Note: the PDK is modified. The flow below ran on IHP SG13G2 with a modified .lib file, in which the cells' delays, pin capacitances and power were randomly rescaled. The results are therefore not those of the original IHP SG13G2. The other PDK files (.lef, .gds, wire RC) are unchanged.

--- src/rtl/udcount_pkg.sv ---
// Shared definitions for the up/down counter job sequencer: register map,
// response codes and sequencer state encoding.
package udcount_pkg;

  // Counter register map
  localparam logic [1:0] ADDR_PLR = 2'd0;
  localparam logic [1:0] ADDR_ULR = 2'd1;
  localparam logic [1:0] ADDR_LLR = 2'd2;
  localparam logic [1:0] ADDR_CCR = 2'd3;

  // Number of counter registers written and read back per job
  localparam int NUM_REGS = 4;

  // Job result codes
  typedef enum logic [1:0] {
    RSP_OK         = 2'd0,
    RSP_RANGE_ERR  = 2'd1,
    RSP_VERIFY_ERR = 2'd2,
    RSP_TIMEOUT    = 2'd3
  } rsp_status_t;

  // Sequencer states
  typedef enum logic [2:0] {
    S_IDLE   = 3'd0,
    S_WRITE  = 3'd1,
    S_VERIFY = 3'd2,
    S_CHECK  = 3'd3,
    S_START  = 3'd4,
    S_RUN    = 3'd5,
    S_RESP   = 3'd6
  } seq_state_t;

endpackage

--- src/rtl/udcount_seq.sv ---
// Job-level sequencer for the programmable up/down counter. Accepts a job,
// writes and reads back the four counter registers, checks the range flag,
// starts the counter, waits for end-of-count (bounded by a timeout) and
// returns a status plus elapsed RUN cycles. All outputs come from flops.
module udcount_seq
  import udcount_pkg::*;
#(
  parameter int TIMEOUT_CYCLES = 1024,
  parameter int CYW            = 16
) (
  input  logic           clk,
  input  logic           rst,
  // job request
  input  logic           job_valid,
  output logic           job_ready,
  input  logic [7:0]     job_plr,
  input  logic [7:0]     job_ulr,
  input  logic [7:0]     job_llr,
  input  logic [7:0]     job_ccr,
  // job response
  output logic           rsp_valid,
  input  logic           rsp_ready,
  output logic [1:0]     rsp_status,
  output logic [CYW-1:0] rsp_cycles,
  output logic           busy,
  // counter register bus (strobes active-low)
  output logic [1:0]     cnt_a,
  output logic           cnt_ncs,
  output logic           cnt_nwr,
  output logic           cnt_nrd,
  output logic [7:0]     cnt_din,
  input  logic [7:0]     cnt_dout,
  input  logic           cnt_err,
  input  logic           cnt_ec,
  output logic           cnt_start
);

  localparam logic [CYW-1:0] TIMEOUT_VAL = CYW'(TIMEOUT_CYCLES);

  // Sequencer state
  seq_state_t        state_q, state_d;
  logic [1:0]        idx_q, idx_d;
  logic              mismatch_q, mismatch_d;
  logic [CYW-1:0]    cyc_q, cyc_d;
  logic [CYW-1:0]    cyc_inc;
  rsp_status_t       status_q, status_d;
  logic [CYW-1:0]    rsp_cycles_q, rsp_cycles_d;

  // Latched job fields, indexed by register address
  logic [NUM_REGS-1:0][7:0] job_field;
  logic [NUM_REGS-1:0][7:0] field_q, field_d;
  logic                     accept;

  // Registered outputs
  logic        ncs_q, ncs_d;
  logic        nwr_q, nwr_d;
  logic        nrd_q, nrd_d;
  logic [1:0]  a_q, a_d;
  logic [7:0]  din_q, din_d;
  logic        start_q, start_d;
  logic        job_ready_q, job_ready_d;
  logic        rsp_valid_q, rsp_valid_d;
  logic        busy_q, busy_d;

  assign job_field[ADDR_PLR] = job_plr;
  assign job_field[ADDR_ULR] = job_ulr;
  assign job_field[ADDR_LLR] = job_llr;
  assign job_field[ADDR_CCR] = job_ccr;

  // A job is taken only while idle; job_ready mirrors the IDLE state
  assign accept = (state_q == S_IDLE) && job_valid;

  // Field capture: load all four on acceptance, otherwise hold
  for (genvar gi = 0; gi < NUM_REGS; gi++) begin : g_field
    assign field_d[gi] = accept ? job_field[gi] : field_q[gi];
  end

  // Next-state logic plus decode of the registered outputs from the next state
  always_comb begin
    state_d      = state_q;
    idx_d        = idx_q;
    mismatch_d   = mismatch_q;
    cyc_d        = cyc_q;
    status_d     = status_q;
    rsp_cycles_d = rsp_cycles_q;
    cyc_inc      = cyc_q + CYW'(1);

    unique case (state_q)
      S_IDLE: begin
        if (accept) begin
          state_d    = S_WRITE;
          idx_d      = 2'd0;
          mismatch_d = 1'b0;
        end
      end
      S_WRITE: begin
        idx_d = idx_q + 2'd1;
        if (idx_q == 2'd3) begin
          state_d = S_VERIFY;
          idx_d   = 2'd0;
        end
      end
      S_VERIFY: begin
        // read data is combinational from the counter, compare in-cycle
        if (cnt_dout != field_q[idx_q]) begin
          mismatch_d = 1'b1;
        end
        idx_d = idx_q + 2'd1;
        if (idx_q == 2'd3) begin
          state_d = S_CHECK;
          idx_d   = 2'd0;
        end
      end
      S_CHECK: begin
        // a readback mismatch outranks the counter's own range flag
        if (mismatch_q) begin
          state_d      = S_RESP;
          status_d     = RSP_VERIFY_ERR;
          rsp_cycles_d = '0;
        end else if (cnt_err) begin
          state_d      = S_RESP;
          status_d     = RSP_RANGE_ERR;
          rsp_cycles_d = '0;
        end else begin
          state_d = S_START;
        end
      end
      S_START: begin
        cyc_d   = '0;
        state_d = S_RUN;
      end
      S_RUN: begin
        cyc_d = cyc_inc;
        // end-of-count wins over a timeout landing on the same cycle
        if (cnt_ec) begin
          state_d      = S_RESP;
          status_d     = RSP_OK;
          rsp_cycles_d = cyc_inc;
        end else if (cyc_inc == TIMEOUT_VAL) begin
          state_d      = S_RESP;
          status_d     = RSP_TIMEOUT;
          rsp_cycles_d = cyc_inc;
        end
      end
      S_RESP: begin
        if (rsp_ready) begin
          state_d = S_IDLE;
        end
      end
      default: begin
        state_d = S_IDLE;
      end
    endcase

    // Output decode from the upcoming state so every strobe is a flop
    ncs_d       = !((state_d == S_WRITE) || (state_d == S_VERIFY));
    nwr_d       = (state_d != S_WRITE);
    nrd_d       = (state_d != S_VERIFY);
    a_d         = ((state_d == S_WRITE) || (state_d == S_VERIFY)) ? idx_d : 2'd0;
    din_d       = (state_d == S_WRITE) ? field_d[idx_d] : 8'h00;
    start_d     = (state_d == S_START);
    job_ready_d = (state_d == S_IDLE);
    rsp_valid_d = (state_d == S_RESP);
    busy_d      = (state_d != S_IDLE);
  end

  // State, datapath and output registers with synchronous reset
  always_ff @(posedge clk) begin
    if (rst) begin
      state_q      <= S_IDLE;
      idx_q        <= 2'd0;
      mismatch_q   <= 1'b0;
      cyc_q        <= '0;
      status_q     <= RSP_OK;
      rsp_cycles_q <= '0;
      field_q      <= '0;
      ncs_q        <= 1'b1;
      nwr_q        <= 1'b1;
      nrd_q        <= 1'b1;
      a_q          <= 2'd0;
      din_q        <= 8'h00;
      start_q      <= 1'b0;
      job_ready_q  <= 1'b1;
      rsp_valid_q  <= 1'b0;
      busy_q       <= 1'b0;
    end else begin
      state_q      <= state_d;
      idx_q        <= idx_d;
      mismatch_q   <= mismatch_d;
      cyc_q        <= cyc_d;
      status_q     <= status_d;
      rsp_cycles_q <= rsp_cycles_d;
      field_q      <= field_d;
      ncs_q        <= ncs_d;
      nwr_q        <= nwr_d;
      nrd_q        <= nrd_d;
      a_q          <= a_d;
      din_q        <= din_d;
      start_q      <= start_d;
      job_ready_q  <= job_ready_d;
      rsp_valid_q  <= rsp_valid_d;
      busy_q       <= busy_d;
    end
  end

  assign job_ready  = job_ready_q;
  assign rsp_valid  = rsp_valid_q;
  assign rsp_status = status_q;
  assign rsp_cycles = rsp_cycles_q;
  assign busy       = busy_q;
  assign cnt_a      = a_q;
  assign cnt_ncs    = ncs_q;
  assign cnt_nwr    = nwr_q;
  assign cnt_nrd    = nrd_q;
  assign cnt_din    = din_q;
  assign cnt_start  = start_q;

endmodule
--- config.mk ---
export PLATFORM = ihp-sg13g2
export DESIGN_NAME = udcount_seq
export DESIGN_NICKNAME = d
export VERILOG_FILES = /design/src/rtl/udcount_pkg.sv /design/src/rtl/udcount_seq.sv
export SDC_FILE = /design/constraint.sdc
export NUM_CORES = 1
export LEC_CHECK = 0
export ABC_AREA = 1
export BUFFER_PORTS_ARGS = -buffer_cell sg13g2_buf_2
export CAP_MARGIN = 10
export CORE_ASPECT_RATIO = 1.1
export CORE_MARGIN = 22
export CORE_UTILIZATION = 55
export DETAILED_ROUTE_END_ITERATION = 12
export LIB_FILES = /design/modified/sg13g2_stdcell_typ_1p20V_25C.lib
export PLACE_DENSITY = 0.8
export SETUP_SLACK_MARGIN = 0.2
export SYNTH_ARGS = -nofsm -noshare
export SYNTH_HDL_FRONTEND = slang
export SYNTH_SLANG_ARGS = --single-unit
--- constraint.sdc ---
create_clock -name clk -period 2.9 [get_ports clk]
set_input_delay 0 -clock clk [delete_from_list [all_inputs] [get_ports clk]]
set_output_delay 0 -clock clk [all_outputs]
set_load 0.05 [all_outputs]
--- ihp-sg13g2_excerpts/config.mk ---
# Some lines of ihp-sg13g2/config.mk
# A value set with ?= is a default, which the design's own settings replace.
export DONT_USE_CELLS += \
sg13g2_lgcp_1 \
sg13g2_sighold \
sg13g2_slgcp_1 \
sg13g2_dfrbp_2
export IO_PLACER_V ?= Metal2
export IO_PLACER_H ?= Metal3
export CORE_MARGIN ?= 17.5
export PLACE_DENSITY ?= 0.65
export MIN_ROUTING_LAYER    ?= Metal2
export MAX_ROUTING_LAYER    ?= Metal5
--- ihp-sg13g2_excerpts/tech.lef ---
# Some lines of ihp-sg13g2/lef/sg13g2_tech.lef
LAYER Metal2
  TYPE ROUTING ;
  DIRECTION VERTICAL ;
  PITCH 0.48 ;
  WIDTH 0.20 ;
END Metal2
LAYER Metal3
  TYPE ROUTING ;
  DIRECTION HORIZONTAL ;
  PITCH 0.42 ;
  WIDTH 0.20 ;
END Metal3
LAYER Metal4
  TYPE ROUTING ;
  DIRECTION VERTICAL ;
  PITCH 0.48 ;
  WIDTH 0.20 ;
END Metal4
LAYER Metal5
  TYPE ROUTING ;
  DIRECTION HORIZONTAL ;
  PITCH 0.42 ;
  WIDTH 0.20 ;
END Metal5
# Some lines of ihp-sg13g2/lef/sg13g2_stdcell.lef
SITE CoreSite
  CLASS CORE ;
  SIZE 0.48 BY 3.78 ;
END CoreSite
--- ihp-sg13g2_excerpts/setRC.tcl ---
# Some lines of ihp-sg13g2/setRC.tcl
# kohm/um and pF/um, for estimates until the routed wires are extracted.
set_layer_rc -layer Metal2 -resistance 2.53519E-03 -capacitance 1.69121E-04
set_layer_rc -layer Metal3 -resistance 1.54329E-03 -capacitance 1.82832E-04
set_layer_rc -layer Metal4 -resistance 6.31424E-04 -capacitance 1.66454E-04
set_layer_rc -layer Metal5 -resistance 6.84051E-04 -capacitance 8.57431E-05
set_wire_rc -signal -resistance 2.07259E-03 -capacitance 1.73072E-04
set_wire_rc -clock -resistance 2.48603E-03 -capacitance 1.44812E-04
--- ihp-sg13g2_excerpts/modified/cells.lib ---
/* modified .lib: these are not the original PDK's values */
/* Excerpt of the modified library that the flow read. Cells: for some kinds of gate, the type with
   the most total area after synthesis of the first run. Some cells of the worst setup path after
   synthesis of the first run are included. Some of that path's arcs have their delay table, with
   only the index points near the path's slews and loads. Of an arc's conditions, only those that
   set its delay on the path are kept. The other tables are samples, cut to their first index
   points. Other cells, attributes and tables are omitted. */
/* /design/modified/sg13g2_stdcell_typ_1p20V_25C.lib (modified) */
library (sg13g2_stdcell_typ_1p20V_25C) {
  delay_model : table_lookup;
  capacitive_load_unit (1,pf);
  leakage_power_unit : "1pW";
  time_unit : "1ns";
  voltage_unit : "1V";
  input_threshold_pct_fall : 50;
  input_threshold_pct_rise : 50;
  nom_voltage : 1.2;
  output_threshold_pct_fall : 50;
  output_threshold_pct_rise : 50;
  slew_lower_threshold_pct_fall : 20;
  slew_lower_threshold_pct_rise : 20;
  slew_upper_threshold_pct_fall : 80;
  slew_upper_threshold_pct_rise : 80;
  power_lut_template (POWER_7x7ds1) {
    variable_1 : input_transition_time;
    variable_2 : total_output_net_capacitance;
  }
  lu_table_template (TIMING_DELAY_7x7ds1) {
    variable_1 : input_net_transition;
    variable_2 : total_output_net_capacitance;
  }
  power_lut_template (passive_POWER_7x1ds1) {
    variable_1 : input_transition_time;
  }
  cell (sg13g2_a21oi_1) {
    area : 9.072;
    cell_leakage_power : 159.123;
    pin (Y) {
      direction : "output";
      function : "!((A1*A2)+B1)";
      internal_power () {
        related_pin : "B1";
        rise_power (POWER_7x7ds1) {
          index_1 ("0.0186, 0.0966");
          index_2 ("0.001, 0.0234");
          values ( \
            "0.00377017, 0.0045224", \
            "0.00367024, 0.00410402" \
          );
        }
      }
    }
    pin (A1) {
      direction : "input";
      capacitance : 0.00355643;
      rise_capacitance : 0.00352339;
      fall_capacitance : 0.00358947;
    }
    pin (A2) {
      direction : "input";
      capacitance : 0.0035984;
      rise_capacitance : 0.00365307;
      fall_capacitance : 0.00354373;
    }
    pin (B1) {
      direction : "input";
      capacitance : 0.00339638;
      rise_capacitance : 0.00347958;
      fall_capacitance : 0.00331319;
    }
  }
  cell (sg13g2_a21oi_2) {
    area : 14.5152;
    pin (Y) {
      direction : "output";
      function : "!((A1*A2)+B1)";
      timing () {
        related_pin : "A1";
        timing_sense : negative_unate;
        timing_type : combinational;
        cell_rise (TIMING_DELAY_7x7ds1) {
          index_1 ("0.0186, 0.0966, 0.174");
          index_2 ("0.001, 0.0468, 0.078");
          values ( \
            "0.0264673, 0.110682, 0.166781", \
            "0.0417247, 0.130754, 0.187138", \
            "0.0497486, 0.147573, 0.204666" \
          );
        }
      }
    }
    pin (A1) {
      direction : "input";
      capacitance : 0.00685939;
      rise_capacitance : 0.00679457;
      fall_capacitance : 0.00692419;
    }
    pin (A2) {
      direction : "input";
      capacitance : 0.00717473;
      rise_capacitance : 0.0072822;
      fall_capacitance : 0.00706726;
    }
    pin (B1) {
      direction : "input";
      capacitance : 0.00665533;
      rise_capacitance : 0.00682235;
      fall_capacitance : 0.0064883;
    }
  }
  cell (sg13g2_and2_1) {
    area : 9.072;
    cell_leakage_power : 218.8;
    pin (X) {
      direction : "output";
      function : "(A*B)";
      timing () {
        related_pin : "A";
        timing_sense : positive_unate;
        timing_type : combinational;
        cell_rise (TIMING_DELAY_7x7ds1) {
          index_1 ("0.0186, 0.0966");
          index_2 ("0.001, 0.0234, 0.039");
          values ( \
            "0.0477342, 0.097259, 0.128725", \
            "0.0709108, 0.121136, 0.152548" \
          );
        }
      }
    }
    pin (A) {
      direction : "input";
      capacitance : 0.00282224;
      rise_capacitance : 0.00282425;
      fall_capacitance : 0.00282022;
    }
    pin (B) {
      direction : "input";
      capacitance : 0.00281509;
      rise_capacitance : 0.00287434;
      fall_capacitance : 0.00275584;
    }
  }
  cell (sg13g2_buf_1) {
    area : 7.2576;
    cell_leakage_power : 112.523;
    pin (X) {
      direction : "output";
      function : "A";
    }
    pin (A) {
      direction : "input";
      capacitance : 0.00205968;
      rise_capacitance : 0.00208638;
      fall_capacitance : 0.00203299;
    }
  }
  cell (sg13g2_buf_16) {
    area : 45.36;
    pin (X) {
      direction : "output";
      function : "A";
      timing () {
        related_pin : "A";
        timing_sense : positive_unate;
        timing_type : combinational;
        cell_fall (TIMING_DELAY_7x7ds1) {
          index_1 ("0.0186, 0.0966, 0.174");
          index_2 ("0.001, 0.3744");
          values ( \
            "0.0574418, 0.1179", \
            "0.0911429, 0.152778", \
            "0.113519, 0.177012" \
          );
        }
      }
    }
    pin (A) {
      direction : "input";
      capacitance : 0.0155154;
      rise_capacitance : 0.0157756;
      fall_capacitance : 0.0152552;
    }
  }
  cell (sg13g2_dfrbpq_1) {
    area : 48.9888;
    cell_leakage_power : 566.673;
    pin (Q) {
      direction : "output";
      function : "IQ";
      timing () {
        related_pin : "CLK";
        timing_sense : non_unate;
        timing_type : rising_edge;
        cell_rise (TIMING_DELAY_7x7ds1) {
          index_1 ("0.0186, 0.0966");
          index_2 ("0.001, 0.0234");
          values ( \
            "0.164128, 0.232634", \
            "0.203577, 0.272687" \
          );
        }
      }
    }
    pin (CLK) {
      direction : "input";
      capacitance : 0.0026312;
      rise_capacitance : 0.00282088;
      fall_capacitance : 0.00240989;
      internal_power () {
        rise_power (passive_POWER_7x1ds1) {
          index_1 ("0.0186, 0.0966");
          values ( \
            "0.0165702, 0.0159907" \
          );
        }
      }
    }
    pin (D) {
      direction : "input";
      capacitance : 0.00134864;
      rise_capacitance : 0.00133905;
      fall_capacitance : 0.00135823;
    }
    pin (RESET_B) {
      direction : "input";
      capacitance : 0.00483233;
      rise_capacitance : 0.00484176;
      fall_capacitance : 0.00482446;
    }
    ff (IQ,IQN) {
      clear : "RESET_B'";
      clocked_on : "CLK";
      next_state : "D";
    }
  }
  cell (sg13g2_inv_1) {
    area : 5.4432;
    cell_leakage_power : 134.197;
    pin (Y) {
      direction : "output";
      function : "!(A)";
    }
    pin (A) {
      direction : "input";
      capacitance : 0.00355564;
      rise_capacitance : 0.00361981;
      fall_capacitance : 0.00349148;
    }
  }
  cell (sg13g2_inv_16) {
    area : 34.4736;
    pin (Y) {
      direction : "output";
      function : "!(A)";
      timing () {
        related_pin : "A";
        timing_sense : negative_unate;
        timing_type : combinational;
        cell_rise (TIMING_DELAY_7x7ds1) {
          index_1 ("0.0186, 0.0966, 0.174");
          index_2 ("0.001, 0.3744, 0.624");
          values ( \
            "0.0161607, 0.0751386, 0.112195", \
            "0.0283744, 0.110977, 0.149395", \
            "0.0342949, 0.139477, 0.182493" \
          );
        }
      }
    }
    pin (A) {
      direction : "input";
      capacitance : 0.0539903;
      rise_capacitance : 0.05495;
      fall_capacitance : 0.0530306;
    }
  }
  cell (sg13g2_nand2_1) {
    area : 7.2576;
    cell_leakage_power : 141.367;
    pin (Y) {
      direction : "output";
      function : "!(A*B)";
      internal_power () {
        related_pin : "B";
        rise_power (POWER_7x7ds1) {
          index_1 ("0.0186, 0.0966, 0.174");
          index_2 ("0.001, 0.0234");
          values ( \
            "0.00251278, 0.00270283", \
            "0.00231626, 0.00252747", \
            "0.00246613, 0.00244804" \
          );
        }
      }
    }
    pin (A) {
      direction : "input";
      capacitance : 0.00279935;
      rise_capacitance : 0.00283981;
      fall_capacitance : 0.00275889;
    }
    pin (B) {
      direction : "input";
      capacitance : 0.00288878;
      rise_capacitance : 0.00300315;
      fall_capacitance : 0.00277439;
    }
  }
  cell (sg13g2_nand4_1) {
    area : 10.8864;
    pin (Y) {
      direction : "output";
      function : "!(A*B*C*D)";
      timing () {
        related_pin : "A";
        timing_sense : negative_unate;
        timing_type : combinational;
        cell_fall (TIMING_DELAY_7x7ds1) {
          index_1 ("0.0186, 0.0966");
          index_2 ("0.001, 0.0234");
          values ( \
            "0.036571, 0.151174", \
            "0.0533016, 0.172481" \
          );
        }
      }
    }
    pin (A) {
      direction : "input";
      capacitance : 0.0027849;
      rise_capacitance : 0.0028154;
      fall_capacitance : 0.00275439;
    }
    pin (B) {
      direction : "input";
      capacitance : 0.00292003;
      rise_capacitance : 0.00301377;
      fall_capacitance : 0.00282628;
    }
    pin (C) {
      direction : "input";
      capacitance : 0.0029382;
      rise_capacitance : 0.00304427;
      fall_capacitance : 0.00283213;
    }
    pin (D) {
      direction : "input";
      capacitance : 0.00290936;
      rise_capacitance : 0.00302763;
      fall_capacitance : 0.0027911;
    }
  }
  cell (sg13g2_nor2_1) {
    area : 7.2576;
    cell_leakage_power : 122.727;
    pin (Y) {
      direction : "output";
      function : "!(A+B)";
    }
    pin (A) {
      direction : "input";
      capacitance : 0.00270621;
      rise_capacitance : 0.00268084;
      fall_capacitance : 0.00273157;
    }
    pin (B) {
      direction : "input";
      capacitance : 0.00259796;
      rise_capacitance : 0.00266357;
      fall_capacitance : 0.00253235;
    }
  }
  cell (sg13g2_nor2b_2) {
    area : 12.7008;
    pin (Y) {
      direction : "output";
      function : "!(A+!B_N)";
      timing () {
        related_pin : "A";
        timing_sense : negative_unate;
        timing_type : combinational;
        cell_rise (TIMING_DELAY_7x7ds1) {
          index_1 ("0.0966, 0.174, 0.3294");
          index_2 ("0.001, 0.0468, 0.078");
          values ( \
            "0.0513053, 0.202243, 0.292557", \
            "0.0617032, 0.235822, 0.327424", \
            "0.0761514, 0.293664, 0.394833" \
          );
        }
      }
    }
    pin (A) {
      direction : "input";
      capacitance : 0.00504777;
      rise_capacitance : 0.0051869;
      fall_capacitance : 0.00490864;
    }
    pin (B_N) {
      direction : "input";
      capacitance : 0.00238562;
      rise_capacitance : 0.00242527;
      fall_capacitance : 0.00234597;
    }
  }
  cell (sg13g2_o21ai_1) {
    area : 9.072;
    cell_leakage_power : 217.821;
    pin (Y) {
      direction : "output";
      function : "!((A1+A2)*B1)";
      timing () {
        related_pin : "A1";
        timing_sense : negative_unate;
        timing_type : combinational;
        cell_rise (TIMING_DELAY_7x7ds1) {
          index_1 ("0.0186, 0.0966, 0.174");
          index_2 ("0.001, 0.0234");
          values ( \
            "0.0608258, 0.203501", \
            "0.086767, 0.232989", \
            "0.103634, 0.258226" \
          );
        }
      }
    }
    pin (A1) {
      direction : "input";
      capacitance : 0.00350641;
      rise_capacitance : 0.00360275;
      fall_capacitance : 0.00341008;
    }
    pin (A2) {
      direction : "input";
      capacitance : 0.00347422;
      rise_capacitance : 0.00366864;
      fall_capacitance : 0.00327981;
    }
    pin (B1) {
      direction : "input";
      capacitance : 0.00333802;
      rise_capacitance : 0.0034316;
      fall_capacitance : 0.00324443;
    }
  }
  cell (sg13g2_tiehi) {
    area : 7.2576;
    cell_leakage_power : 108.003;
    pin (L_HI) {
      direction : "output";
      function : "1";
    }
  }
  cell (sg13g2_xor2_1) {
    area : 14.5152;
    cell_leakage_power : 391.812;
    pin (X) {
      direction : "output";
      function : "(A^B)";
      timing () {
        related_pin : "B";
        timing_sense : positive_unate;
        timing_type : combinational;
        when : "!A";
        cell_fall (TIMING_DELAY_7x7ds1) {
          index_1 ("0.0186, 0.0966");
          index_2 ("0.001, 0.0234, 0.039");
          values ( \
            "0.0485787, 0.0851256, 0.10624", \
            "0.0673068, 0.10472, 0.126016" \
          );
        }
      }
    }
    pin (A) {
      direction : "input";
      capacitance : 0.00471112;
      rise_capacitance : 0.00476719;
      fall_capacitance : 0.00465504;
    }
    pin (B) {
      direction : "input";
      capacitance : 0.0042112;
      rise_capacitance : 0.00427775;
      fall_capacitance : 0.00414465;
    }
  }
}
# results with the modified .lib
* Word level (Yosys, flattened, before mapping) *
Index checks and enable logic that the tools add are counted.

storage, ports and cells
  register bits = 89
  input port bits = 46
  output and inout port bits = 35
  word-level logic and storage cells = 92

cells by class
  add/sub/neg operators = 2
  magnitude comparators = 2
  equality and inequality tests = 19
  multiplexer cells = 34
  bitwise operators = 2
  reduce and logical (&&, ||, !) cells = 14

operators by type and width
  cell                     number
  $mux W16                 4
  $pmux W16 S2             2
  $mux W8                  6
  $bmux W8 S2              2
  $pmux W3 S7              1
  $mux W3                  6
  $add A16 B1 Y16 const B  1
  $eq A16 B11 Y1 const B   1
  $mux W2                  8
  $eq A3 B3 Y1 const B     5
  $eq A3 B2 Y1 const B     3
  $ne A8 B8 Y1             1
  $pmux W2 S2              2
  $eq A3 B1 Y1 const B     2
  $logic_not A3 Y1         2
  $lt A2 B3 Y1 const B     2
  $ne A3 B3 Y1 const B     2
  $reduce_and A3 Y1        2
  $reduce_bool A2 Y1       3
  $reduce_or A2 Y1         3
  $ne A2 B2 Y1 const B     2
  $ne A3 B1 Y1 const B     1
  $ne A3 B2 Y1 const B     1
  $reduce_bool A3 Y1       1
  other kinds (8)          10

* Depth between registers and ports, before layout *
Gate-level depths: netlist of the first run.

  word-level depth = 9
  depth in mapped cells = 19

* Worst setup path after synthesis of the first run *
Ideal clock, no wire load.

  kind = register -> register
  start point = register cyc_q[1]
  end point = register rsp_cycles_q[10], in the netlist rsp_cycles[10]
  library setup time = 126 ps
  data arrival time = 1188 ps
  slack = 1586 ps
  cell stages (with the launch flop) = 20
  path buffers = 2
  clock period less this slack = 1314 ps
  cells stage by stage = dfrbpq_1 > nand3_1 > inv_1 > nand4_1 > inv_1 > nand4_1 > nor2b_2 > nand4_1 > inv_1 > nand3_1 > xor2_1 > nand2_2 > nand2_2 > nand2_2 > nand2_2 > buf_16 > inv_16 > buf_16 > nand2_2 > a21oi_2

on the way
  cells in the longest elaborated chain, start to end = 4
  elaborated cells on any way between the ends = 7

RTL lines
  what                                                                RTL line            text
  start, declared                                                     udcount_seq.sv:44   logic [CYW-1:0] cyc_q, cyc_d;
  start signal, assigned                                              udcount_seq.sv:190  cyc_q <= cyc_d;
  $add A16 B1 Y16 (*)                                                 udcount_seq.sv:86   cyc_inc = cyc_q + CYW'(1);
  $eq A16 B11 Y1 / $mux W16 (equally long branches)                   udcount_seq.sv:139  end else if (cyc_inc == TIMEOUT_VAL) begin
  $ne A3 B3 Y1 (no line) / $mux W16 (equally long branches)           -
  $reduce_and A3 Y1 (no line) / $pmux W16 S2 (equally long branches)  -
  end signal, assigned                                                udcount_seq.sv:192  rsp_cycles_q <= rsp_cycles_d;
  end, declared                                                       udcount_seq.sv:47   logic [CYW-1:0] rsp_cycles_q, rsp_cycles_d;

Mark *: on every way between the ends. The rest lies on a longest branch, timed or not. The select of a mux whose other input is x is not followed.
A chain may end at the register's enable or synchronous reset.

* Worst setup path after layout of the first run *
  start point = register cyc_q[1]
  end point = register rsp_cycles_q[7], in the netlist rsp_cycles[7]

The elaborated chain is that of the path after synthesis.

* Cells and area after synthesis of the first run, for the excerpt's cell types *
cells by type
  library cell                   number  area (sq um)
  dfrbpq_1                       89      4360.0
  a21oi_1                        94      852.8
  nand2_1                        96      696.7
  nor2_1                         68      493.5
  inv_1                          57      310.3
  buf_1                          27      196.0
  a21oi_2                        9       130.6
  buf_16                         2       90.7
  xor2_1                         5       72.6
  nand4_1                        6       65.3
  o21ai_1                        6       54.4
  inv_16                         1       34.5
  and2_1                         2       18.1
  nor2b_2                        1       12.7
  tiehi                          1       7.3
  types not in the excerpt (14)  111     1088.3
  total                          575     8483.8

* Worst setup path after synthesis of the first run, arc by arc *
Ideal clock, no wire load.

launch
  kind = register -> register
  launch clock arrival = 0.0000 ns

arc by arc
  library cell  arc       edges         input slew (ns)  fanout  load capacitance (pF)  cell delay (ns)  arrival at the output (ns)
  dfrbpq_1      CLK to Q  rise to rise  0.0000           4       0.0112                 0.1860           0.1860
  nand3_1       B to Y    rise to fall  0.0592           4       0.0147                 0.0975           0.2835
  inv_1         A to Y    fall to rise  0.0937           1       0.0028                 0.0392           0.3227
  nand4_1       A to Y    rise to fall  0.0300           3       0.0091                 0.0809           0.4035
  inv_1         A to Y    fall to rise  0.0882           1       0.0028                 0.0380           0.4415
  nand4_1       A to Y    rise to fall  0.0291           3       0.0106                 0.0879           0.5294
  nor2b_2       A to Y    fall to rise  0.0978           1       0.0028                 0.0575           0.5869
  nand4_1       A to Y    rise to fall  0.0454           2       0.0076                 0.0768           0.6637
  inv_1         A to Y    fall to rise  0.0793           2       0.0055                 0.0443           0.7080
  nand3_1       A to Y    rise to fall  0.0359           3       0.0105                 0.0694           0.7773
  xor2_1        B to X    fall to fall  0.0720           2       0.0075                 0.0721           0.8494
  nand2_2       B to Y    fall to rise  0.0428           2       0.0084                 0.0279           0.8773
  nand2_2       A to Y    rise to fall  0.0222           1       0.0053                 0.0246           0.9019
  nand2_2       A to Y    fall to rise  0.0216           3       0.0119                 0.0237           0.9256
  nand2_2       A to Y    rise to fall  0.0278           1       0.0153                 0.0399           0.9655
  buf_16        A to X    fall to fall  0.0412           10      0.0831                 0.0806           1.0461
  inv_16        A to Y    fall to rise  0.0291           9       0.0385                 0.0240           1.0702
  buf_16        A to X    rise to rise  0.0176           10      0.0533                 0.0599           1.1301
  nand2_2       A to Y    rise to fall  0.0247           1       0.0069                 0.0273           1.1574
  a21oi_2       A1 to Y   fall to rise  0.0377           1       0.0013                 0.0308           1.1882

end of the path
  data arrival time = 1.1882 ns
  required time = 2.7741 ns
  slack = 1.5860 ns

# results with the modified .lib
==> impl_results.md, run 1 <==
* Fillers at around 730
* Number of max-fanout violations in the final report at 1
* Status: finished, violations left
* Grt ovf at 0
* Most frequent cell after synthesis: nand2_1
* Detailed placement HPWL at 13370 µm
* Cell count after synthesis at 575
* I/O pins at between 80 and 90
* WL final at ~17000 µm
* Post-synthesis register bit count at slightly below 90
* Yosys top cell area share at 51.39%
* N_taps at 0
* Vias in the first global route at 4374
* Wirelength per Cell at around 21 µm
* CTS Buffer Depth at 2
* Drt drc at 0
* Slew Limit Fails at 0
* Post-layout util at between 70 and 80%
* Compound-cell area share of the yosys netlist at 13.26%
* PwrDens at 348.0 nW/µm²
* Leakage at ~0.53 µW
* WHS Path Cells at 6
* # setup viols final at 0
* Sequential share of the synthesized area at 51.39%
* IO buf count at 80
* WP data required at 3.07 ns
* Max FO, Critical Path at 8
* Core Area at 15180 µm²
* Syn-to-layout area delta at 28.59%
* Initial antenna violation count at 0
* CTS Sinks at 89
* H-Tree Depth at 4
* Largest family of logic cells by synthesized area: simple AND/OR/NAND/NOR gates
* DRT antenna net count at 0
* Syn. warnings at 1
* CTS Buf Count at 17
* Pre-antenna DRT Iters at 4
* Most frequent cells after synthesis: nand2_1, a21oi_1, dfrbpq_1
* Clk Latency, worst-skew pair at 0.29 ns
* Die area at 28300 µm²
* Syn Std Cell Area at 8484 µm²
* HP Class: primary input to register
* DIE HEIGHT at approximately 170 µm
* Critical setup path kind: register to register
* Final setup TNS at 0 ns
* Leading post-synthesis cells by cell area: dfrbpq_1, a21oi_1, nand2_1
* Vias per std cell at 5.438
* Peak supply drop at 0.008156 V
* Vias at 4437
* Post-CTS Setup Inserts at 0
* Failing checks: fanout limit
* Final Cycle Share at 61.76%
* Largest net degree at the start of global routing at 17
* RSZ-0062 raised after global routing: no
* First-pass GRT wire length at 28040 µm
* Mapped Avg Cell Area at about 15 µm²
* Starting Density at 55.91%
* Total GRT Usage at 8.579%
* Post-layout minimum cycle time at 1.791 ns
* Slew of the pin with the lowest slew margin at approximately 0.28 ns
* Rows at 34
* Die W at ~160 µm
* CTS tree: built
* Share of layout cells above drive strength 1 at 16.18%
* Critical path data arrival time at 1.96 ns
* Diodes inserted at 0
* Routability cong. at 0.5094
* Slew margin rel. at 88.85%
* Clock Pin Slew Worst Setup and Hold Paths at 0.03 ns
* Top FF cell, synth: dfrbpq_1
* Clk_skew at 0.005150 ns
* Crit. End Element: register
* Root Buffer Master: buf_4
* Final Hold Fails at 0
* F_max at 558.4 MHz
* Initial DRC Count at approximately 250
* Max-cap violation count at 0
* Simple-gate portion of the synthesized area at roughly a quarter
* XOR/XNOR Fraction of Synth Area at 1.027%
* FF-to-FF path depth at 18
* Multiplexer area fraction after synthesis at 0%
* Largest area contributor in the netlist: dfrbpq_1
* CP Launch Type: register
* Distinct cells, synth at 29
* Nets@finish at approximately 860
-- placed cells by master (no fill, tap or decap) --
| cell type | instances |
|---|---|
| inv_16 | 1 |
| nor2_1 | 68 |
| buf_2 | 87 |
| nand2b_2 | 1 |
| nor3_1 | 2 |
| buf_4 | 1 |
| a21oi_1 | 94 |
| and2_1 | 2 |
| nand2b_1 | 29 |
| buf_1 | 42 |
| nand2_2 | 13 |
| a22oi_1 | 8 |
| dfrbpq_1 | 89 |
| nand4_1 | 6 |
| a21oi_2 | 9 |
| nand3_1 | 38 |
| xnor2_1 | 1 |
| and3_1 | 1 |
| xor2_1 | 5 |
| nand2_1 | 96 |
| dlygate4sd3_1 | 38 |
| tiehi | 89 |
| nor2b_2 | 1 |
| nor2b_1 | 9 |
| nor2_2 | 3 |
| nand3b_1 | 1 |
| buf_8 | 16 |
| o21ai_1 | 6 |
| inv_1 | 57 |
| nor4_1 | 3 |
-- stage by stage --
stage	setup slack [ns]	instances	power, µW	cell area (µm²)	hold slack [ns]
2_1_floorplan	1.586	663	2822	9123	0.09858
3_3_place_gp	1.271	754	2908	9834	0.1615
3_5_place_dp	1.143	754	2915	9834	0.1643
4_1_cts	1.129	816	3801	10910	0.03398
5_1_grt	0.9378	816	3889	10910	0.04468
6_report	1.109	816	3797	10910	0.04905
-- area by class of cell --
type                    instances  area [µm²]  area share [%]
flip-flops and latches         89        4360           39.96
tie cells                      89       645.9           5.920
repair buffers                160        1651           15.13
inverters                      58       344.7           3.160
clock buffers                  24       455.4           4.174
multi-input cells             396        3453           31.65
-- worst paths after layout --
check                               startpoint        endpoint  slack [ns]
worst max-delay path                  cyc_q[1]   rsp_cycles[7]        1.11
worst min-delay path                 job_valid      mismatch_q        0.05
worst max register to register        cyc_q[1]   rsp_cycles[7]        1.11
worst min register to register  rsp_cycles[13]  rsp_cycles[13]        0.27
-- flip-flops by register name, indices dropped and copies added, names as in the netlist, 2 cells and up --
signal	count
state_q	3
cnt_din	8
rsp_cycles	16
idx_q	2
rsp_status	2
cyc_q	16
field_q	32
cnt_a	2
-- metal layers --
layer / share of wire [%] / GRT usage (%) / wire, µm / vias to the layer above
Metal1: - / - / - / 2321
Metal2: 56 / 23.42 / 9717 / 1951
Metal3: 39 / 11.91 / 6820 / 163
Metal4: 5.4 / 0.3335 / 937 / 2
Metal5: 0.091 / 0 / 16 / -
-- cells by family after synthesis --
| logic type | count (synthesis) |
|---|---|
| other cells | 1 |
| flops | 89 |
| xor+xnor | 6 |
| compound gates | 117 |
| simple gates | 273 |
| buf+inv | 89 |
-- repair_timing --
item	CTS	global route
endpoints found under the hold margin	53	0
resized for setup	0	0
hold buffers	38	0
-- worst max-delay path, stage by stage (launching register included) --
cell and delay, ns:
dfrbpq_1 0.22, nand3_1 0.12, inv_1 0.05, nand4_1 0.11, inv_1 0.04, nand4_1 0.12, nor2b_2 0.07, nand4_1 0.09
inv_1 0.06, nand3_1 0.08, xor2_1 0.08, nand2_2 0.05, nand2_2 0.02, nand2_2 0.04, nand2_2 0.10, buf_1 0.14
buf_1 0.17, nand2b_1 0.08, a21oi_2 0.04
-- power by group --
part           switching (µW)  internal (µW)
Combinational             193            156
Sequential               11.4           2580
Clock                     299            561
(Power assumes the default switching activity.)
==> run 2, diff against run 1 <==
- CORE_UTILIZATION: 55 -> 51
- PLACE_DENSITY: 0.8 -> 0.77
- clock period: 2.9 -> 1.6 ns (I/O delays scaled with it)
# results with the modified .lib
==> impl_results.md, run 2 (synthesis results as in run 1) <==
* Status: finished, violations left
* Failing checks: fanout limit
* DIE HEIGHT at 179.3 µm (+2.9%)
* IO buf count at 80 (unchanged)
* First-pass GRT wire length at 29200 µm (+4.1%)
* Worst Hold Endpoint: mismatch_q
* CTS Buffer Depth at 2 (unchanged)
* Pre-antenna DRT Iters at 5 (+1)
* Slew margin rel. at 89.48% (+0.63 points)
* Final setup TNS at 0 ns (unchanged)
* Vias per std cell at 5.470 (+0.60%)
* Worst r2r dst: rsp_cycles[12]
* Peak supply drop at 0.01169 V (+43%)
* Starting Density at 52.19% (-3.7 points)
* Final Hold Fails at 0 (unchanged)
* Die W at 167.0 µm (+2.8%)
* Detailed placement HPWL at 13360 µm (about the same)
* WP data required at 1.76 ns (-1.31 ns)
* CTS tree: built
* Post-Place Worst Slack at -0.01990 ns (-1.162 ns)
* FF-to-FF path depth at 20 (+2)
* Slew of the pin with the lowest slew margin at 0.2638 ns (-0.01572 ns)
* Max-cap violation count at 0 (unchanged)
* Biggest register: field_q
* Leakage at 0.6102 µW (+14%)
* Root Buffer Master: buf_4
* Number of flip-flops in the largest register at 32 (unchanged)
* WL final at 18310 µm (+4.7%)
* H-Tree Depth at 4 (unchanged)
* Nets@finish at 888 (+3.6%)
* Vias in the first global route at 4671 (+6.8%)
* Vias at 4633 (+4.4%)
* Clock Pin Slew Worst Setup and Hold Paths at 0.03 ns (about the same)
* Core Area at 16260 µm² (+7.1%)
* Power consumption at 6906 µW (+82%)
* Slew Limit Fails at 0 (unchanged)
* F_max at 641.3 MHz (+15%)
* Critical setup path kind: register to register
* CP Launch Type: register
* # setup viols final at 0 (unchanged)
* Number of max-fanout violations in the final report at 1 (unchanged)
* Diodes inserted at 0 (unchanged)
* Grt ovf at 0 (unchanged)
* Initial antenna violation count at 0 (unchanged)
* Share of layout cells above drive strength 1 at 20.31% (+4.1 points)
* Routability cong. at 0.5282 (+3.7%)
* Most common cell after layout, fill and taps aside: buf_2
* Syn-to-layout area delta at 34.71%
* Critical path data arrival time at 1.72 ns (-0.24 ns)
* Final Cycle Share at 97.46% (+36 points)
* RSZ-0062 raised after global routing: yes
* Rows at 35 (+2.9%)
* DRT antenna net count at 0 (unchanged)
* CTS Buf Count at 17 (unchanged)
* CTS Sinks at 89 (unchanged)
* Largest net degree at the start of global routing at 17 (unchanged)
* Post-layout minimum cycle time at 1.559 ns (-0.2316 ns)
* Dpl cell area at 9858 µm² (+0.24%)
* R2r startpoint: cyc_q[0]
* Worst setup margin at 0.04060 ns (-1.068 ns)
* Hold Slack at 0.02321 ns (-0.02584 ns)
* N_taps at 0 (unchanged)
* Hold Startpoint: cnt_dout[6]
* Clk_skew at 0.004065 ns (-0.001086 ns)
* Initial DRC Count at 288 (+14%)
* Most frequent cells in the layout: buf_2, nand2_1, tiehi, dfrbpq_1, a21oi_1
* Drt drc at 0 (unchanged)
* WHS Path Cells at 7 (+1)
* HP Class: primary input to register
* Total GRT Usage at 8.475% (-0.10 points)
* PwrDens at 604.3 nW/µm² (+74%)
* I/O pins at 81 (unchanged)
* Die area at 29930 µm² (+5.8%)
* Max FO, Critical Path at 7 (-1)
* Crit. End Element: register
* Post-route cell area at 11430 µm² (+4.8%)
* Wirelength per Cell at 21.62 µm (+0.84%)
* Clk Latency, worst-skew pair at 0.29 ns (about the same)
* R2R setup slack at 0.04 ns (-1.07 ns)
[run 2: cell count changes in the layout (fill, tap and decap cells not counted), moves of 6 or more]
cell | before | now
buf_1 | 42 | 58
a21oi_1 | 94 | 85
buf_8 | 16 | 23
buf_2 | 87 | 94
a21oi_2 | 9 | 18
nand2_2 | 13 | 19
nand2_1 | 96 | 90
[run 2: worst max path at each step]
stage | start | to | slack, ns | depth (start not counted)
2_1_floorplan | cyc_q[1] | rsp_cycles[10] | 0.29 | 19
3_3_place_gp | cyc_q[1] | rsp_cycles[9] | 0.08 | 17
3_5_place_dp | cyc_q[0] | rsp_cycles[4] | -0.02 | 16
4_1_cts | cyc_q[0] | rsp_cycles[14] | 0.13 | 19
5_1_grt | cyc_q[0] | rsp_cycles[12] | -0.07 | 20
6_report | cyc_q[0] | rsp_cycles[12] | 0.04 | 20
[run 2: layer usage]
layer,routed length (µm),track usage [%],vias to the layer above
Metal5,0,0,-
Metal4,1231,0.4357,0
Metal3,7183,11.78,178
Metal2,9893,23.34,2078
Metal1,-,-,2377
[run 2: critical path, cell delays in order, from the launching register on]
cell and delay, ns:
dfrbpq_2 0.19, nand3_1 0.10, inv_1 0.05, nand4_1 0.10
inv_1 0.05, nand4_1 0.09, nor2b_2 0.06, nand4_1 0.10
inv_1 0.06, nand3_1 0.08, buf_1 0.08, xor2_1 0.06
nand2_2 0.03, nand2_2 0.03, nand2_2 0.02, nand2_2 0.06
buf_8 0.10, inv_16 0.03, buf_16 0.06, nand2_2 0.03
a21oi_2 0.04
[run 2: layout make-up]
type / instances / area, µm²
Tie cell: 89 / 645.9
Clock buffer: 24 / 455.4
Sequential cell: 89 / 4365
Fill cell: 749 / 4828
Multi-Input combinational cell: 396 / 3542
Inverter: 58 / 350.2
Timing Repair Buffer: 191 / 2070
[run 2: where the power goes]
group          internal, µW  switching [µW]  total, µW
Combinational           292             357        650
Sequential             4670            19.6       4690
Clock                  1020             551       1570
Total                  5980             928       6910
[run 2: what timing repair did]
item,CTS,global route
gates cloned,0,0
hold buffers,37,0
resized for setup,27,19
endpoints found under the hold margin,54,0
pin swaps,7,7
endpoints found under the setup margin,25,38
setup buffers,27,4
[run 2: stage by stage]
step	instances	util [%]
2_1_floorplan	663	-
3_3_place_gp	755	60.64
3_5_place_dp	755	60.64
4_1_cts	843	69.64
5_1_grt	847	70.30
6_report	847	70.30
==> run 3, diff against run 2 <==
- CAP_MARGIN: 10 -> not set
- CORE_UTILIZATION: 51 -> 44
- PLACE_DENSITY: 0.77 -> 0.68
# results with the modified .lib
==> impl_results.md, run 3 (synthesis results as in run 1) <==
* WHS Path Cells at 5 (-2)
* Leakage at 0.8716 µW (+43%)
* PwrDens at 672.3 nW/µm² (+11%)
* Status: finished, violations left
* RSZ-0062 raised after global routing: yes
* Slew of the pin with the lowest slew margin at 0.1790 ns (-0.08483 ns)
* Fillers at 1007 (+34%)
* Post-layout util at 62.07% (-8.2 points)
* CTS Buffer Depth at 2 (unchanged)
* Routability cong. at 0.5005 (-5.2%)
* Most frequent cells in the layout: buf_2, tiehi, nand2_1, dfrbpq_1, a21oi_1
* Starting Density at 44.75% (-7.4 points)
* Largest net degree at the start of global routing at 17 (unchanged)
* Critical setup path kind: register to register
* Nets@finish at 882 (-0.68%)
* HP Class: primary input to register
* Max-cap violation count at 0 (unchanged)
* DIE HEIGHT at 189.6 µm (+5.8%)
* R2r startpoint: cyc_q[1]
* Grt ovf at 0 (unchanged)
* CTS Sinks at 89 (unchanged)
* Total GRT Usage at 7.564% (-0.91 points)
* CTS tree: built
* Slew margin rel. at 92.86% (+3.4 points)
* Worst r2r dst: rsp_cycles[9]
* Final Hold Fails at 0 (unchanged)
* Syn-to-layout area delta at 38.71%
* Clock Pin Slew Worst Setup and Hold Paths at 0.02 ns (about the same)
* CP Launch Type: register
* I/O pins at 81 (unchanged)
* R2R setup slack at 0.16 ns (+0.12 ns)
* Power consumption at 7912 µW (+15%)
* Max FO, Critical Path at 3 (-4)
* Clk_skew at 0.005248 ns (+0.001184 ns)
* Drt drc at 0 (unchanged)
* CTS Buf Count at 17 (unchanged)
* # setup viols final at 0 (unchanged)
* Share of layout cells above drive strength 1 at 20.45% (+0.14 points)
* Peak supply drop at 0.01573 V (+35%)
* DRT antenna net count at 0 (unchanged)
* Final Cycle Share at 90.11% (-7.4 points)
* Core Area at 18960 µm² (+17%)
* Failing checks: fanout limit
* Pre-antenna DRT Iters at 4 (-1)
* F_max at 693.6 MHz (+8.2%)
* Most common cell after layout, fill and taps aside: buf_2
* Final setup TNS at 0 ns (unchanged)
* N_taps at 0 (unchanged)
* Vias in the first global route at 4555 (-2.5%)
* Root Buffer Master: buf_8
* Diodes inserted at 0 (unchanged)
* Rows at 38 (+8.6%)
* Critical path data arrival time at 1.57 ns (-0.15 ns)
* Detailed placement HPWL at 13980 µm (+4.7%)
* Die W at 176.4 µm (+5.6%)
* H-Tree Depth at 4 (unchanged)
* Initial DRC Count at 195 (-32%)
* Biggest register: field_q
* WP data required at 1.73 ns (-0.03 ns)
* Crit. End Element: register
* Multi-input logic area at 3567 µm² (+0.72%)
* First-pass GRT wire length at 29250 µm (+0.17%)
* Die area at 33450 µm² (+12%)
* Slew Limit Fails at 0 (unchanged)
* IO buf count at 80 (unchanged)
* Vias at 4437 (-4.2%)
* Worst Hold Endpoint: mismatch_q
* FF-to-FF path depth at 19 (-5.0%)
* Sequential cell area at 4364 µm² (about the same)
* Number of max-fanout violations in the final report at 1 (unchanged)
* Hold Startpoint: cnt_dout[1]
* Wirelength per Cell at 21.98 µm (+1.7%)
* Post-layout minimum cycle time at 1.442 ns (-0.1177 ns)
* Number of flip-flops in the largest register at 32 (unchanged)
* Vias per std cell at 5.276 (-3.5%)
* WL final at 18490 µm (+0.98%)
* Initial antenna violation count at 0 (unchanged)
* Clk Latency, worst-skew pair at 0.25 ns (-0.04 ns)
## run 3: changes by cell type in the layout (fill, tap and decap cells not counted)
cell / previous run / this run
nand2_1: 90 / 87
nand2b_2: 1 / 3
buf_8: 23 / 2
dfrbpq_1: 86 / 87
nor3_2: 0 / 1
dfrbpq_2: 3 / 2
dlygate4sd3_1: 37 / 35
nor2_2: 5 / 4
nor3_1: 2 / 1
buf_2: 94 / 92
nand2b_1: 29 / 27
nand2_2: 19 / 22
nor2_1: 66 / 67
buf_16: 2 / 21
## run 3: power breakdown
part | switching [µW] | total [µW] | internal, µW
clock | 652 | 2570 | 1920
sequential | 21.4 | 4700 | 4680
combinational | 356 | 645 | 289
## run 3: how the worst max path moves through the flow
stage	cells past startpoint	end	startpoint	slack [ns]
3_3_place_gp	17	rsp_cycles[7]	cyc_q[1]	0.12
2_1_floorplan	19	rsp_cycles[10]	cyc_q[1]	0.29
3_5_place_dp	18	rsp_status[1]	cyc_q[1]	0.02
4_1_cts	19	rsp_cycles[2]	cyc_q[0]	0.21
6_report	19	rsp_cycles[9]	cyc_q[1]	0.16
5_1_grt	17	rsp_cycles[1]	cyc_q[1]	0.04
## run 3: critical path, cell delays in order, from the launching register on
cell and delay, ns:
dfrbpq_2 0.19, nand3_1 0.08, inv_1 0.04, nand4_1 0.07, inv_1 0.04, nand4_1 0.09, buf_1 0.08, buf_1 0.05
buf_1 0.06, buf_1 0.06, buf_1 0.06, buf_1 0.06, buf_1 0.06, buf_1 0.05, buf_1 0.05, buf_2 0.06
nand2b_1 0.02, nand3_1 0.07, nand2b_1 0.08, a21oi_2 0.03
## run 3: layout make-up
cell class,count,share of cell area [%]
clock buffers,24,6.907
repair buffers,185,17.24
flip-flops and latches,89,37.08
tie cells,89,5.489
multi-input cells,396,30.31
inverters,58,2.976
## run 3: metrics by stage
stage | hold slack, ns | setup WS, ns | cells | area (µm²)
6_report | 0.01968 | 0.1583 | 841 | 11770
5_1_grt | 0.02665 | 0.03842 | 841 | 11770
4_1_cts | 0.01543 | 0.2123 | 837 | 11470
3_5_place_dp | 0.1545 | 0.02349 | 756 | 9870
3_3_place_gp | 0.1570 | 0.1157 | 756 | 9870
2_1_floorplan | 0.09858 | 0.2859 | 663 | 9123
## run 3: timing repair
item / CTS / global route
endpoints found under the hold margin: 49 / 0
setup buffers: 22 / 4
endpoints found under the setup margin: 22 / 36
hold buffers: 35 / 0
pin swaps: 2 / 6
gates resized for setup: 9 / 39
## run 3: layer usage
layer   wire (µm)  vias up  track usage [%]
Metal5         30        -                0
Metal4        895        3          0.09437
Metal3       7272      126            10.69
Metal2      10290     1939            20.65
Metal1          -     2369                -
